This design was run with a modified .lib file in place of the original IHP SG13G2 PDK's. Gate delays, capacitances and power were changed (see the excerpt below), so these are not the results of the original IHP SG13G2. The PDK's .lef, .gds and wire RC files are unchanged.

==> src/rtl/serial_addsub_ctrl.sv <==
// ---------------------------------------------------------------------------
// serial_addsub_ctrl
//   Bit-serial adder/subtractor. One shared 1-bit full-adder slice evaluates
//   one operand bit per clock, LSB first. Subtraction is a + ~b + 1, so the
//   B bit is inverted and the carry chain starts at 1.
//
// Ports
//   clk        : clock, all state updates on rising edge
//   rst_n      : asynchronous active-low reset
//   start      : request a new operation (sampled only in IDLE)
//   sub        : 0 = a+b, 1 = a-b (captured with start)
//   op_a, op_b : operands (captured with start)
//   busy       : high in RUN and DONE
//   done       : one-cycle pulse, result/carry_out/overflow valid
//   result     : sum/difference modulo 2^WIDTH
//   carry_out  : carry out of MSB (subtract: 1 = no borrow)
//   overflow   : two's-complement signed overflow
// ---------------------------------------------------------------------------
module serial_addsub_ctrl #(
    parameter int WIDTH = 8
) (
    input  logic             clk,
    input  logic             rst_n,
    input  logic             start,
    input  logic             sub,
    input  logic [WIDTH-1:0] op_a,
    input  logic [WIDTH-1:0] op_b,
    output logic             busy,
    output logic             done,
    output logic [WIDTH-1:0] result,
    output logic             carry_out,
    output logic             overflow
);

    localparam int CW = (WIDTH > 1) ? $clog2(WIDTH) : 1;
    localparam logic [CW-1:0] LAST_BIT = CW'(WIDTH - 1);

    typedef enum logic [1:0] {
        IDLE = 2'd0,
        RUN  = 2'd1,
        DONE = 2'd2
    } state_t;

    state_t           state_q, state_d;
    logic [WIDTH-1:0] a_q, a_d;
    logic [WIDTH-1:0] b_q, b_d;
    logic             sub_q, sub_d;
    logic [CW-1:0]    cnt_q, cnt_d;
    logic             carry_q, carry_d;
    logic [WIDTH-1:0] res_q, res_d;
    logic             cout_q, cout_d;
    logic             ovf_q, ovf_d;

    // Shared 1-bit slice
    logic bit_a, bit_b, bit_s, bit_c;

    always_comb begin
        bit_a = a_q[cnt_q];
        bit_b = b_q[cnt_q] ^ sub_q;
        bit_s = bit_a ^ bit_b ^ carry_q;
        bit_c = (bit_a & bit_b) | (carry_q & (bit_a ^ bit_b));
    end

    always_ff @(posedge clk or negedge rst_n) begin
        if (!rst_n) begin
            state_q <= IDLE;
            a_q     <= '0;
            b_q     <= '0;
            sub_q   <= 1'b0;
            cnt_q   <= '0;
            carry_q <= 1'b0;
            res_q   <= '0;
            cout_q  <= 1'b0;
            ovf_q   <= 1'b0;
        end else begin
            state_q <= state_d;
            a_q     <= a_d;
            b_q     <= b_d;
            sub_q   <= sub_d;
            cnt_q   <= cnt_d;
            carry_q <= carry_d;
            res_q   <= res_d;
            cout_q  <= cout_d;
            ovf_q   <= ovf_d;
        end
    end

    always_comb begin
        state_d = state_q;
        a_d     = a_q;
        b_d     = b_q;
        sub_d   = sub_q;
        cnt_d   = cnt_q;
        carry_d = carry_q;
        res_d   = res_q;
        cout_d  = cout_q;
        ovf_d   = ovf_q;

        unique case (state_q)
            IDLE: begin
                if (start) begin
                    a_d     = op_a;
                    b_d     = op_b;
                    sub_d   = sub;
                    cnt_d   = '0;
                    // +1 of the two's-complement negate enters as carry-in
                    carry_d = sub;
                    state_d = RUN;
                end
            end
            RUN: begin
                res_d[cnt_q] = bit_s;
                carry_d      = bit_c;
                if (cnt_q == LAST_BIT) begin
                    // Carry into the MSB is carry_q; carry out is bit_c
                    cout_d  = bit_c;
                    ovf_d   = carry_q ^ bit_c;
                    state_d = DONE;
                end else begin
                    cnt_d = cnt_q + 1'b1;
                end
            end
            DONE: begin
                state_d = IDLE;
            end
            default: begin
                state_d = IDLE;
            end
        endcase
    end

    assign busy      = (state_q != IDLE);
    assign done      = (state_q == DONE);
    assign result    = res_q;
    assign carry_out = cout_q;
    assign overflow  = ovf_q;

endmodule

==> config.mk <==
export PLATFORM = ihp-sg13g2
export DESIGN_NAME = serial_addsub_ctrl
export DESIGN_NICKNAME = d
export VERILOG_FILES = /design/src/rtl/serial_addsub_ctrl.sv
export SDC_FILE = /design/constraint.sdc
export NUM_CORES = 1
export LEC_CHECK = 0
export BUFFER_PORTS_ARGS = -buffer_cell sg13g2_buf_2
export CAP_MARGIN = 0
export CORE_AREA = 20 20 120 123
export DETAILED_ROUTE_END_ITERATION = 6
export DIE_AREA = 0 0 140 143
export GPL_TIMING_DRIVEN = 1
export LIB_FILES = /design/modified/sg13g2_stdcell_typ_1p20V_25C.lib
export PLACE_DENSITY_LB_ADDON = 0.2
export SLEW_MARGIN = 25
export SYNTH_ARGS = -nofsm -noshare
export SYNTH_HDL_FRONTEND = slang
export SYNTH_SLANG_ARGS = --single-unit
export TNS_END_PERCENT = 10
==> constraint.sdc <==
create_clock -name clk -period 1.6 [get_ports clk]
set_input_delay 0.4 -clock clk [delete_from_list [all_inputs] [get_ports clk]]
set_output_delay 0.4 -clock clk [all_outputs]
set_load 0.05 [all_outputs]
==> ihp-sg13g2_excerpts/config.mk <==
# Excerpt of ihp-sg13g2/config.mk
# The design's config.mk overrides what is set with ?=.
export DONT_USE_CELLS += \
sg13g2_lgcp_1 \
sg13g2_sighold \
sg13g2_slgcp_1 \
sg13g2_dfrbp_2
export MIN_ROUTING_LAYER    ?= Metal2
export MAX_ROUTING_LAYER    ?= Metal5
==> ihp-sg13g2_excerpts/tech.lef <==
# Excerpt of ihp-sg13g2/lef/sg13g2_tech.lef
LAYER Metal2
  TYPE ROUTING ;
  DIRECTION VERTICAL ;
  PITCH 0.48 ;
  WIDTH 0.20 ;
END Metal2
LAYER Metal3
  TYPE ROUTING ;
  DIRECTION HORIZONTAL ;
  PITCH 0.42 ;
  WIDTH 0.20 ;
END Metal3
LAYER Metal4
  TYPE ROUTING ;
  DIRECTION VERTICAL ;
  PITCH 0.48 ;
  WIDTH 0.20 ;
END Metal4
LAYER Metal5
  TYPE ROUTING ;
  DIRECTION HORIZONTAL ;
  PITCH 0.42 ;
  WIDTH 0.20 ;
END Metal5
# Excerpt of ihp-sg13g2/lef/sg13g2_stdcell.lef
SITE CoreSite
  CLASS CORE ;
  SIZE 0.48 BY 3.78 ;
END CoreSite
==> ihp-sg13g2_excerpts/setRC.tcl <==
# Excerpt of ihp-sg13g2/setRC.tcl
# kohm/um and pF/um, for estimates until the routed wires are extracted.
set_layer_rc -layer Metal2 -resistance 2.53519E-03 -capacitance 1.69121E-04
set_layer_rc -layer Metal3 -resistance 1.54329E-03 -capacitance 1.82832E-04
set_layer_rc -layer Metal4 -resistance 6.31424E-04 -capacitance 1.66454E-04
set_layer_rc -layer Metal5 -resistance 6.84051E-04 -capacitance 8.57431E-05
set_wire_rc -signal -resistance 2.07259E-03 -capacitance 1.73072E-04
set_wire_rc -clock -resistance 2.48603E-03 -capacitance 1.44812E-04
==> ihp-sg13g2_excerpts/modified/cells.lib <==
/* modified .lib: these are not the original PDK's values */
/* An excerpt, not the whole library; the values are the modified ones that the flow read. Cells:
   for some kinds of gate, the type with the most total area after synthesis. Some cells of the
   worst setup path after layout are included. Delay tables are given for some arcs of that path,
   cut to the rows and columns near its slews and loads. Of an arc's conditions, only those that set
   its delay on the path are kept. The other tables are samples, cut to their first index points.
   Everything else is left out. */
/* /design/modified/sg13g2_stdcell_typ_1p20V_25C.lib (modified) */
library (sg13g2_stdcell_typ_1p20V_25C) {
  delay_model : table_lookup;
  capacitive_load_unit (1,pf);
  leakage_power_unit : "1pW";
  time_unit : "1ns";
  voltage_unit : "1V";
  nom_voltage : 1.2;
  power_lut_template (POWER_7x7ds1) {
    variable_1 : input_transition_time;
    variable_2 : total_output_net_capacitance;
  }
  lu_table_template (TIMING_DELAY_7x7ds1) {
    variable_1 : input_net_transition;
    variable_2 : total_output_net_capacitance;
  }
  power_lut_template (passive_POWER_7x1ds1) {
    variable_1 : input_transition_time;
  }
  cell (sg13g2_a22oi_1) {
    area : 10.8486;
    cell_leakage_power : 93.0396;
    pin (Y) {
      direction : "output";
      function : "!((A1*A2)+(B1*B2))";
      timing () {
        related_pin : "A1";
        timing_sense : negative_unate;
        timing_type : combinational;
        cell_rise (TIMING_DELAY_7x7ds1) {
          index_1 ("0.0186, 0.0966, 0.174");
          index_2 ("0.001, 0.0234");
          values ( \
            "0.0486678, 0.166995", \
            "0.0738252, 0.19697", \
            "0.0887855, 0.221921" \
          );
        }
      }
    }
    pin (A1) {
      direction : "input";
      capacitance : 0.0030105;
    }
    pin (A2) {
      direction : "input";
      capacitance : 0.00300282;
    }
    pin (B1) {
      direction : "input";
      capacitance : 0.00294673;
    }
    pin (B2) {
      direction : "input";
      capacitance : 0.00292493;
    }
  }
  cell (sg13g2_and4_1) {
    area : 14.5152;
    cell_leakage_power : 77.4736;
    pin (X) {
      direction : "output";
      function : "(A*B*C*D)";
      timing () {
        related_pin : "A";
        timing_sense : positive_unate;
        timing_type : combinational;
        cell_rise (TIMING_DELAY_7x7ds1) {
          index_1 ("0.0186, 0.0966, 0.174");
          index_2 ("0.001, 0.0234, 0.039");
          values ( \
            "0.0944399, 0.163219, 0.201041", \
            "0.119404, 0.188753, 0.226507", \
            "0.139793, 0.209903, 0.247909" \
          );
        }
      }
    }
    pin (A) {
      direction : "input";
      capacitance : 0.00284372;
    }
    pin (B) {
      direction : "input";
      capacitance : 0.00299495;
    }
    pin (C) {
      direction : "input";
      capacitance : 0.00298943;
    }
    pin (D) {
      direction : "input";
      capacitance : 0.00299898;
    }
  }
  cell (sg13g2_buf_2) {
    area : 9.072;
    pin (X) {
      direction : "output";
      function : "A";
      timing () {
        related_pin : "A";
        timing_sense : positive_unate;
        timing_type : combinational;
        cell_rise (TIMING_DELAY_7x7ds1) {
          index_1 ("0.0966, 0.174");
          index_2 ("0.001, 0.0468");
          values ( \
            "0.088833, 0.156487", \
            "0.111846, 0.180908" \
          );
        }
      }
    }
    pin (A) {
      direction : "input";
      capacitance : 0.00267165;
    }
  }
  cell (sg13g2_buf_8) {
    area : 23.5872;
    cell_leakage_power : 304.784;
    pin (X) {
      direction : "output";
      function : "A";
      internal_power () {
        related_pin : "A";
        rise_power (POWER_7x7ds1) {
          index_1 ("0.0186, 0.0966, 0.174");
          index_2 ("0.001, 0.1872");
          values ( \
            "0.0413347, 0.0460621", \
            "0.0405205, 0.0437917", \
            "0.0410293, 0.043107" \
          );
        }
      }
    }
    pin (A) {
      direction : "input";
      capacitance : 0.0087371;
    }
  }
  cell (sg13g2_dfrbpq_1) {
    area : 48.9888;
    cell_leakage_power : 219.522;
    pin (Q) {
      direction : "output";
      function : "IQ";
      timing () {
        related_pin : "CLK";
        timing_sense : non_unate;
        timing_type : rising_edge;
        cell_rise (TIMING_DELAY_7x7ds1) {
          index_1 ("0.0186, 0.0966");
          index_2 ("0.0648, 0.108, 0.18");
          values ( \
            "0.269394, 0.365027, 0.524369", \
            "0.299717, 0.395414, 0.554857" \
          );
        }
      }
    }
    pin (CLK) {
      direction : "input";
      capacitance : 0.00310204;
      internal_power () {
        rise_power (passive_POWER_7x1ds1) {
          index_1 ("0.0186, 0.0966, 0.174");
          values ( \
            "0.010384, 0.0100209, 0.0100457" \
          );
        }
      }
    }
    pin (D) {
      direction : "input";
      capacitance : 0.00158997;
    }
    pin (RESET_B) {
      direction : "input";
      capacitance : 0.00569706;
    }
    ff (IQ,IQN) {
      clear : "RESET_B'";
      clocked_on : "CLK";
      next_state : "D";
    }
  }
  cell (sg13g2_inv_16) {
    area : 34.4736;
    cell_leakage_power : 906.795;
    pin (Y) {
      direction : "output";
      function : "!(A)";
      timing () {
        related_pin : "A";
        timing_sense : negative_unate;
        timing_type : combinational;
        cell_rise (TIMING_DELAY_7x7ds1) {
          index_1 ("0.0186, 0.0966, 0.174");
          index_2 ("0.001, 0.3744, 0.624");
          values ( \
            "0.0268078, 0.124642, 0.186112", \
            "0.0470682, 0.184091, 0.24782", \
            "0.0568891, 0.231367, 0.302724" \
          );
        }
      }
    }
    pin (A) {
      direction : "input";
      capacitance : 0.0435406;
    }
  }
  cell (sg13g2_mux2_1) {
    area : 18.144;
    cell_leakage_power : 150.267;
    pin (X) {
      direction : "output";
      function : "(!S*A0)+(S*A1)";
      timing () {
        related_pin : "A1";
        timing_sense : positive_unate;
        timing_type : combinational;
        cell_rise (TIMING_DELAY_7x7ds1) {
          index_1 ("0.0186, 0.0966");
          index_2 ("0.001, 0.0234");
          values ( \
            "0.0872931, 0.173675", \
            "0.126118, 0.214431" \
          );
        }
      }
      internal_power () {
        related_pin : "S";
        rise_power (POWER_7x7ds1) {
          index_1 ("0.0186, 0.0966, 0.174");
          index_2 ("0.001, 0.0234, 0.039");
          values ( \
            "0.00698911, 0.00728217, 0.00730335", \
            "0.00691878, 0.00719698, 0.00724195", \
            "0.00689476, 0.00711844, 0.00716587" \
          );
        }
      }
    }
    pin (A0) {
      direction : "input";
      capacitance : 0.00358691;
    }
    pin (A1) {
      direction : "input";
      capacitance : 0.00372115;
    }
    pin (S) {
      direction : "input";
      capacitance : 0.0065149;
    }
  }
  cell (sg13g2_nand2_1) {
    area : 7.2576;
    cell_leakage_power : 56.8719;
    pin (Y) {
      direction : "output";
      function : "!(A*B)";
      timing () {
        related_pin : "A";
        timing_sense : negative_unate;
        timing_type : combinational;
        cell_rise (TIMING_DELAY_7x7ds1) {
          index_1 ("0.0186, 0.0966, 0.174");
          index_2 ("0.001, 0.0234");
          values ( \
            "0.0186288, 0.0712254", \
            "0.0358386, 0.106201", \
            "0.044427, 0.133913" \
          );
        }
      }
    }
    pin (A) {
      direction : "input";
      capacitance : 0.0026262;
    }
    pin (B) {
      direction : "input";
      capacitance : 0.00271009;
    }
  }
  cell (sg13g2_nor2_1) {
    area : 7.2576;
    cell_leakage_power : 46.4372;
    pin (Y) {
      direction : "output";
      function : "!(A+B)";
      timing () {
        related_pin : "B";
        timing_sense : negative_unate;
        timing_type : combinational;
        cell_fall (TIMING_DELAY_7x7ds1) {
          index_1 ("0.0186, 0.0966");
          index_2 ("0.001, 0.0234, 0.039");
          values ( \
            "0.0190867, 0.0641543, 0.0941436", \
            "0.037581, 0.104209, 0.136756" \
          );
        }
      }
    }
    pin (A) {
      direction : "input";
      capacitance : 0.00264539;
    }
    pin (B) {
      direction : "input";
      capacitance : 0.00253958;
    }
  }
  cell (sg13g2_nor4_2) {
    area : 21.7728;
    pin (Y) {
      direction : "output";
      function : "!(A+B+C+D)";
      timing () {
        related_pin : "A";
        timing_sense : negative_unate;
        timing_type : combinational;
        cell_rise (TIMING_DELAY_7x7ds1) {
          index_1 ("0.0186, 0.0966");
          index_2 ("0.001, 0.0468, 0.078");
          values ( \
            "0.0967475, 0.335919, 0.49633", \
            "0.118894, 0.358544, 0.519531" \
          );
        }
      }
    }
    pin (A) {
      direction : "input";
      capacitance : 0.00501023;
    }
    pin (B) {
      direction : "input";
      capacitance : 0.00497393;
    }
    pin (C) {
      direction : "input";
      capacitance : 0.00493469;
    }
    pin (D) {
      direction : "input";
      capacitance : 0.00481455;
    }
  }
  cell (sg13g2_o21ai_1) {
    area : 9.072;
    cell_leakage_power : 87.3816;
    pin (Y) {
      direction : "output";
      function : "!((A1+A2)*B1)";
      timing () {
        related_pin : "A1";
        timing_sense : negative_unate;
        timing_type : combinational;
        cell_rise (TIMING_DELAY_7x7ds1) {
          index_1 ("0.0186, 0.0966, 0.174");
          index_2 ("0.001, 0.0234, 0.039");
          values ( \
            "0.0621626, 0.207973, 0.307815", \
            "0.0886739, 0.23811, 0.338215", \
            "0.105912, 0.263901, 0.364373" \
          );
        }
      }
    }
    pin (A1) {
      direction : "input";
      capacitance : 0.00333783;
    }
    pin (A2) {
      direction : "input";
      capacitance : 0.00330719;
    }
    pin (B1) {
      direction : "input";
      capacitance : 0.00317753;
    }
  }
  cell (sg13g2_or2_1) {
    area : 9.072;
    cell_leakage_power : 70.0859;
    pin (X) {
      direction : "output";
      function : "(A+B)";
      timing () {
        related_pin : "A";
        timing_sense : positive_unate;
        timing_type : combinational;
        cell_rise (TIMING_DELAY_7x7ds1) {
          index_1 ("0.0186, 0.0966, 0.174");
          index_2 ("0.001, 0.0234, 0.039");
          values ( \
            "0.0687674, 0.149256, 0.202244", \
            "0.114107, 0.195234, 0.248287", \
            "0.143346, 0.225534, 0.278537" \
          );
        }
      }
    }
    pin (A) {
      direction : "input";
      capacitance : 0.00301187;
    }
    pin (B) {
      direction : "input";
      capacitance : 0.00280249;
    }
  }
  cell (sg13g2_xnor2_1) {
    area : 14.5152;
    cell_leakage_power : 165.552;
    pin (Y) {
      direction : "output";
      function : "!(A^B)";
      timing () {
        related_pin : "B";
        timing_sense : positive_unate;
        timing_type : combinational;
        when : "A";
        cell_rise (TIMING_DELAY_7x7ds1) {
          index_1 ("0.174, 0.3294");
          index_2 ("0.001, 0.0234, 0.039");
          values ( \
            "0.121679, 0.190904, 0.234317", \
            "0.151833, 0.223555, 0.266759" \
          );
        }
      }
    }
    pin (A) {
      direction : "input";
      capacitance : 0.00640884;
    }
    pin (B) {
      direction : "input";
      capacitance : 0.00580067;
    }
  }
}
(results with the modified .lib)
======== Word level (Yosys, flattened, before mapping) ========
Cells that the tools add are included.
storage, ports and cells
  flip-flop bits (word level) ............. 33
  bits of input ports ..................... 20
  output and inout bits ................... 12
  logic and storage cells ................. 49
cells by class
  add/sub/neg operators ................... 1
  magnitude comparators ................... 2
  equal/unequal tests ..................... 6
  muxes and demuxes ....................... 15
  bitwise operators ....................... 7
  reductions and logical operators ........ 9
operators by type and width
  operator             count
  $bwmux 8             1
  $reduce_and 2->1     4
  $bmux 1 s3           2
  $mux 3               2
  $ne 2x2->1 const B   3
  $pmux 3 s2           1
  $lt 3x4->1 const B   1
  $mux 1               4
  $mux 2               2
  $pmux 2 s2           1
  $reduce_bool 2->1    2
  $xor 1x1->1          4
  $add 3x1->3 const B  1
  $demux 1 s3          1
  $eq 3x3->1 const B   1
  $ge 3x1->1 const B   1
  $reduce_and 3->1     1
  $and 1x1->1          2
  $eq 2x1->1 const B   1
  $eq 2x2->1 const B   1
  $logic_not 2->1      1
  $pmux 1 s2           1
  $logic_and 1x1->1    1
  $or 1x1->1           1

======== Logic depth before layout (Yosys ltp) ========
  depth after elaboration ................. 7
  mapped depth ............................ 8

======== Least setup slack after synthesis ========
No wires, ideal clock.
  kind .................................... reg-to-reg
  start ................................... reg state_q[0]
  end ..................................... reg sub_q
  setup time .............................. 0.099 ns
  arrival time ............................ 1.312 ns
  data required time ...................... 1.501 ns
  slack ................................... 0.189 ns
  stages on the path, launching flop included .. 6
  period minus slack after synthesis ...... 1.411 ns
  cells stage by stage .................... dfrbpq_1 -> or2_1 -> or2_1 -> buf_1 -> buf_1 -> mux2_1
on the way
  cells in the longest elaborated chain, start to end .. 2
RTL lines
  item                        RTL line  source
  start, declared             44        state_t state_q, state_d;
  start signal, assigned      76        state_q <= state_d;
  $logic_not 2->1             99        unique case (state_q)
  $reduce_and 2->1 (no line)  -
  end signal, assigned        79        sub_q <= sub_d;
  end, declared               47        logic sub_q, sub_d;
Every way passes these cells.
A chain may end at the register's enable or synchronous reset.

======== Final worst setup path ========
  start ................................... reg cnt_q[0]
  end ..................................... reg res_q[0] (netlist: result[0])
on the way
  cells in the longest elaborated chain, start to end .. 6
  elaborated cells between the ends (all ways) .. 13
RTL lines
  item                          RTL line  source
  start, declared               48        logic [CW-1:0] cnt_q, cnt_d;
  start signal, assigned        80        cnt_q <= cnt_d;
  $bmux 1 s3                    59        bit_b = b_q[cnt_q] ^ sub_q;
  $mux 1 (not written as such)  59
  $xor 1x1->1                   59
  $xor 1x1->1 (2 in a row)      60        bit_s = bit_a ^ bit_b ^ carry_q;
  $bwmux 8 *                    112       res_d[cnt_q] = bit_s;
  end signal, assigned          82        res_q <= res_d;
  end, declared                 50        logic [WIDTH-1:0] res_q, res_d;
Mark *: on every way between the ends. The rest lies on a longest branch, timed or not. The select of a mux whose other input is x is not followed.

======== Use of the excerpt's cells after synthesis ========
instances and area
  cell                           count  area of all instances (sq um)
  dfrbpq_1                       33     1,616.6
  mux2_1                         34     616.9
  buf_8                          3      70.8
  nor2_1                         8      58.1
  nand2_1                        7      50.8
  inv_16                         1      34.5
  and4_1                         2      29.0
  xnor2_1                        2      29.0
  nor4_2                         1      21.8
  a22oi_1                        2      21.7
  o21ai_1                        2      18.1
  or2_1                          2      18.1
  types not in the excerpt (13)  26     319.3
  total                          123    2,904.8

======== Slew, load and delay along the final worst setup path ========
With extracted wires. A load is pins plus wire; the timer also models wire resistance, so a delay can differ from the table's value at that load.
start of the path
  kind .................................... reg-to-reg
  clock arrival at the launching flip-flop .. 0.2131 ns
arc by arc
  cell      arc       edges         input wire delay (ns)  slew at the input (ns)  load capacitance (pF)  arc delay (ns)  arrival at the output (ns)
  dfrbpq_1  CLK -> Q  rise -> rise  0.0000                 0.0387                  0.0720                 0.2927          0.5058
  mux2_1    S -> X    rise -> rise  0.0010                 0.2359                  0.0042                 0.1899          0.6967
  nor2_1    B -> Y    rise -> fall  0.0000                 0.0431                  0.0055                 0.0353          0.7321
  nor4_2    A -> Y    fall -> rise  0.0000                 0.0326                  0.0215                 0.2074          0.9395
  xnor2_1   B -> Y    rise -> rise  0.0004                 0.2003                  0.0068                 0.1448          1.0848
  xnor2_1   A -> Y    rise -> rise  0.0000                 0.1100                  0.0090                 0.1344          1.2192
  buf_2     A -> X    rise -> rise  0.0001                 0.1237                  0.0212                 0.1267          1.3460
  mux2_1    A1 -> X   rise -> rise  0.0003                 0.0529                  0.0021                 0.1088          1.4551
at the end point
  arrival time ............................ 1.4551 ns
  data required time ...................... 1.7212 ns
  slack ................................... 0.2661 ns

(results with the modified .lib)
==> qor.tcl <==
set qor(tritoncts_buffer_count) 9
set qor(cts.sinks) 33
set qor(syn-num-nets) 143
set qor(cts-root-to-sink-buffers) 2
set qor(dp_hpwl_mm) 3.877
set qor(grt_antenna_before_repair) 0
set qor(post_cts.resized_instances) 0
set qor(path_clk_slew_ns) 0.04
set qor(tritoncts) {built}
set qor(maxSlewHeadroom_pct) 89.57
set qor(post-route-min-period_ns) 1.334
set qor(worst_pin_slew_ns) 0.2615
set qor(critical-path-slowest-cell) {sg13g2_dfrbpq_1}
set qor(regArea_sq_mm) 0.001617
set qor(clock_latency_ns) 0.21
set qor(hold_violations) 0
set qor(num_tap_cells) 0
set qor(synthDistinctLibCells) 25
set qor(synth_warnings) 1
set qor(nets) 194
set qor(outcome) {completed}
set qor(start_util_pct) 29.60
set qor(placedInstanceArea_sq_mm) 0.003153
set qor(detail_route.wl_per_cell_um) 27.44
set qor(cap_viol_max_count) 0
set qor(synth_area_sq_mm) 0.002905
set qor(clock_tree.root_cell) {sg13g2_buf_4}
set qor(drv_slew) 0
set qor(path_cells) {mux2_1 > nor2_1 > nor4_2 > xnor2_1 > xnor2_1 > buf_2 > mux2_1}
set qor(grt_first_pass_wirelength_mm) 7.545
set qor(critPathMaxStageDelay_ns) 0.29
set qor(htreeDepth) 3
set qor(required_ns) 1.72
set qor(row_count) 26
set qor(grt_util_all_layers_pct) 3.619
set qor(routabilityCongestion) 0.5031
set qor(timing.final.crit_share_pct) 83.37
set qor(synthesis.instances) 123
set qor(worst-setup-path-type) {flip-flop to flip-flop}
set qor(hp-start) {state_q[1]}
set qor(critical_path.reg2reg.startpoint) {cnt_q[0]}
set qor(layout.filler_cells) 649
set qor(crit_fanout) 5
set qor(routed-via-count) 1032
set qor(via_count_of_the_first_global_routing_pass) 1156
set qor(final-setup-viol-count) 0
set qor(reg2regPathDepth) 7
set qor(rsz0062_at_grt) {false}
set qor(globalRouteOverflowTotal) 0
set qor(pre_antenna_drt_iters) 3
set qor(worstHoldPathType) {flip-flop to flip-flop}
set qor(achievable_frequency_ghz) 0.7497
set qor(drive_gt1_share_pct) 26.82
set qor(clock_skew_ns) 0.002258
set qor(postRouteAntennaNets) 0
set qor(horiz_die_dim_um) 140
set qor(cellPowerDensity_mw_per_mm2) 1120
set qor(setup_tns_ns) 0
set qor(r2r_setup_slack_ns) 0.27
set qor(whs_endpoint) {state_q[0]}
set qor(synth.ff_latch_count) 33
set qor(die-area_sq_mm) 0.02002
set qor(num_antenna_cells) 0
set qor(dieHeight_um) 143
set qor(power.leakage_uw) 0.2823
set qor(mapped_avg_cell_area_sq_um) 23.62
set qor(yosysSeqAreaShare_pct) 55.65
set qor(design.portCount) 32
set qor(crit_path_end_kind) {flip-flop}
set qor(rr_endpoint) {result[0]}
set qor(multi_input_comb_area_sq_mm) 0.001107
set qor(setup.worst_path.start_class) {flip-flop}
set qor(io_buffers) 31
set qor(detail_route.iter0.violations) 25
set qor(final_cell_area_sq_mm) 0.003340
set qor(number_of_vias_per_cell_after_detailed_routing) 5.765
set qor(core-area_sq_mm) 0.009812
set qor(drc) 0
set qor(grt_start_max_net_pins) 9
set qor(crit_arrival_ns) 1.46
set qor(layout-area-overhead-vs-synth_pct) 14.99
set qor(pins_over_their_fanout_limit) 0
set qor(ir_drop_v) 0.005505
set qor(detail_route.wirelength_mm) 4.911
set qor(min_delay_path_depth) 1
-- per-stage QoR --
| step | setup slack (ns) | hold slack, ns | cells | utilization (%) | power (uW) |
|---|---|---|---|---|---|
| floorplan | 0.1890 | 0.1998 | 123 | - | 2945 |
| global placement | 0.1180 | 0.2194 | 161 | 32.14 | 3187 |
| detailed placement | 0.09220 | 0.2191 | 161 | 32.14 | 3208 |
| CTS | 0.08843 | 0.2325 | 177 | 33.86 | 3661 |
| global route | 0.1695 | 0.2478 | 179 | 34.04 | 3953 |
| finish | 0.2661 | 0.2308 | 179 | 34.04 | 3740 |
-- worst max path at each step --
stage,slack (ns),endpoint,start,cells after the start
2_1_floorplan,0.19,sub_q,state_q[0],5
3_3_place_gp,0.12,result[2],cnt_q[1],5
3_5_place_dp,0.09,result[3],cnt_q[1],5
4_1_cts,0.09,result[5],cnt_q[1],5
5_1_grt,0.17,result[5],cnt_q[0],7
6_report,0.27,result[0],cnt_q[0],7
-- routing by layer --
| layer | share of wire, % | GRT usage, % | vias up | wire length, um |
|---|---|---|---|---|
| Metal1 | - | - | 565 | - |
| Metal2 | 51 | 8.365 | 463 | 2484 |
| Metal3 | 49 | 6.358 | 4 | 2413 |
| Metal4 | 0.29 | 0 | 0 | 14 |
| Metal5 | 0 | 0 | - | 0 |
-- cell type report --
class	instances	share of cell area, %
Clock inverter	7	1.141
Inverter	4	1.521
Sequential cell	33	48.40
Multi-Input combinational cell	80	33.13
Clock buffer	9	3.911
Timing Repair Buffer	46	11.90
-- state kept, by name, summed over array words and instances, names as in the netlist --
register,cells
a_q,8
carry_q,1
b_q,8
carry_out,1
sub_q,1
overflow,1
state_q,2
cnt_q,3
result,8
-- cells in the final DEF (no fill, tap or decap), types with 2 or more instances in the layout --
cell type,synthesis,layout
sg13g2_nor3_1,5,5
sg13g2_dfrbpq_1,33,33
sg13g2_o21ai_1,2,2
sg13g2_a21oi_1,2,2
sg13g2_xnor2_1,2,2
sg13g2_a22oi_1,2,2
sg13g2_nand2_1,7,7
sg13g2_and4_1,2,2
sg13g2_buf_1,2,11
sg13g2_inv_1,3,10
sg13g2_nor2_1,8,8
sg13g2_mux2_2,2,2
sg13g2_buf_4,0,9
sg13g2_nand2b_1,5,5
sg13g2_or2_1,2,2
sg13g2_buf_2,0,35
sg13g2_mux2_1,34,34
-- critical path: cells and delay by family, from the launching register on --
| kind | cells | cell delay (ns) |
|---|---|---|
| xor+xnor | 2 | 0.27 |
| buf+inv | 1 | 0.13 |
| flops | 1 | 0.29 |
| mux | 2 | 0.30 |
| simple gates | 2 | 0.25 |
-- cell usage after synthesis --
cell type	count	share of area, %
sg13g2_nand3_1	1	0.31
sg13g2_a21oi_1	2	0.62
sg13g2_nor4_1	1	0.37
sg13g2_mux2_1	34	21
sg13g2_and2_1	1	0.31
sg13g2_buf_16	1	1.6
sg13g2_dfrbpq_1	33	56
sg13g2_nor2_1	8	2.0
sg13g2_nand2_1	7	1.7
sg13g2_mux4_1	1	1.3
sg13g2_a21o_1	1	0.44
sg13g2_inv_16	1	1.2
sg13g2_buf_8	3	2.4
sg13g2_and4_1	2	1.0
sg13g2_nand2b_1	5	1.6
sg13g2_a22oi_1	2	0.75
sg13g2_or2_1	2	0.62
sg13g2_xnor2_1	2	1.0
sg13g2_o21ai_1	2	0.62
sg13g2_mux2_2	2	1.4
sg13g2_buf_1	2	0.50
sg13g2_xor2_1	1	0.50
sg13g2_nor3_1	5	1.6
sg13g2_nor4_2	1	0.75
sg13g2_inv_1	3	0.56
-- power breakdown --
group	switching, uW	internal, uW
combinational	824	660
sequential	215	1590
clock	211	241
-- cells by family after synthesis --
family	synth area share (%)
XOR/XNOR	1.499
buffers and inverters	6.246
AO/OA/AOI/OAI	2.433
flip-flops	55.65
multiplexers	23.92
AND/OR/NAND/NOR	10.24
-- what timing repair did --
| item | in CTS | in global routing |
|---|---|---|
| hold buffers | 0 | 0 |
| setup buffers | 0 | 2 |
| setup endpoints to repair | 0 | 2 |
(Power assumes the default switching activity.)
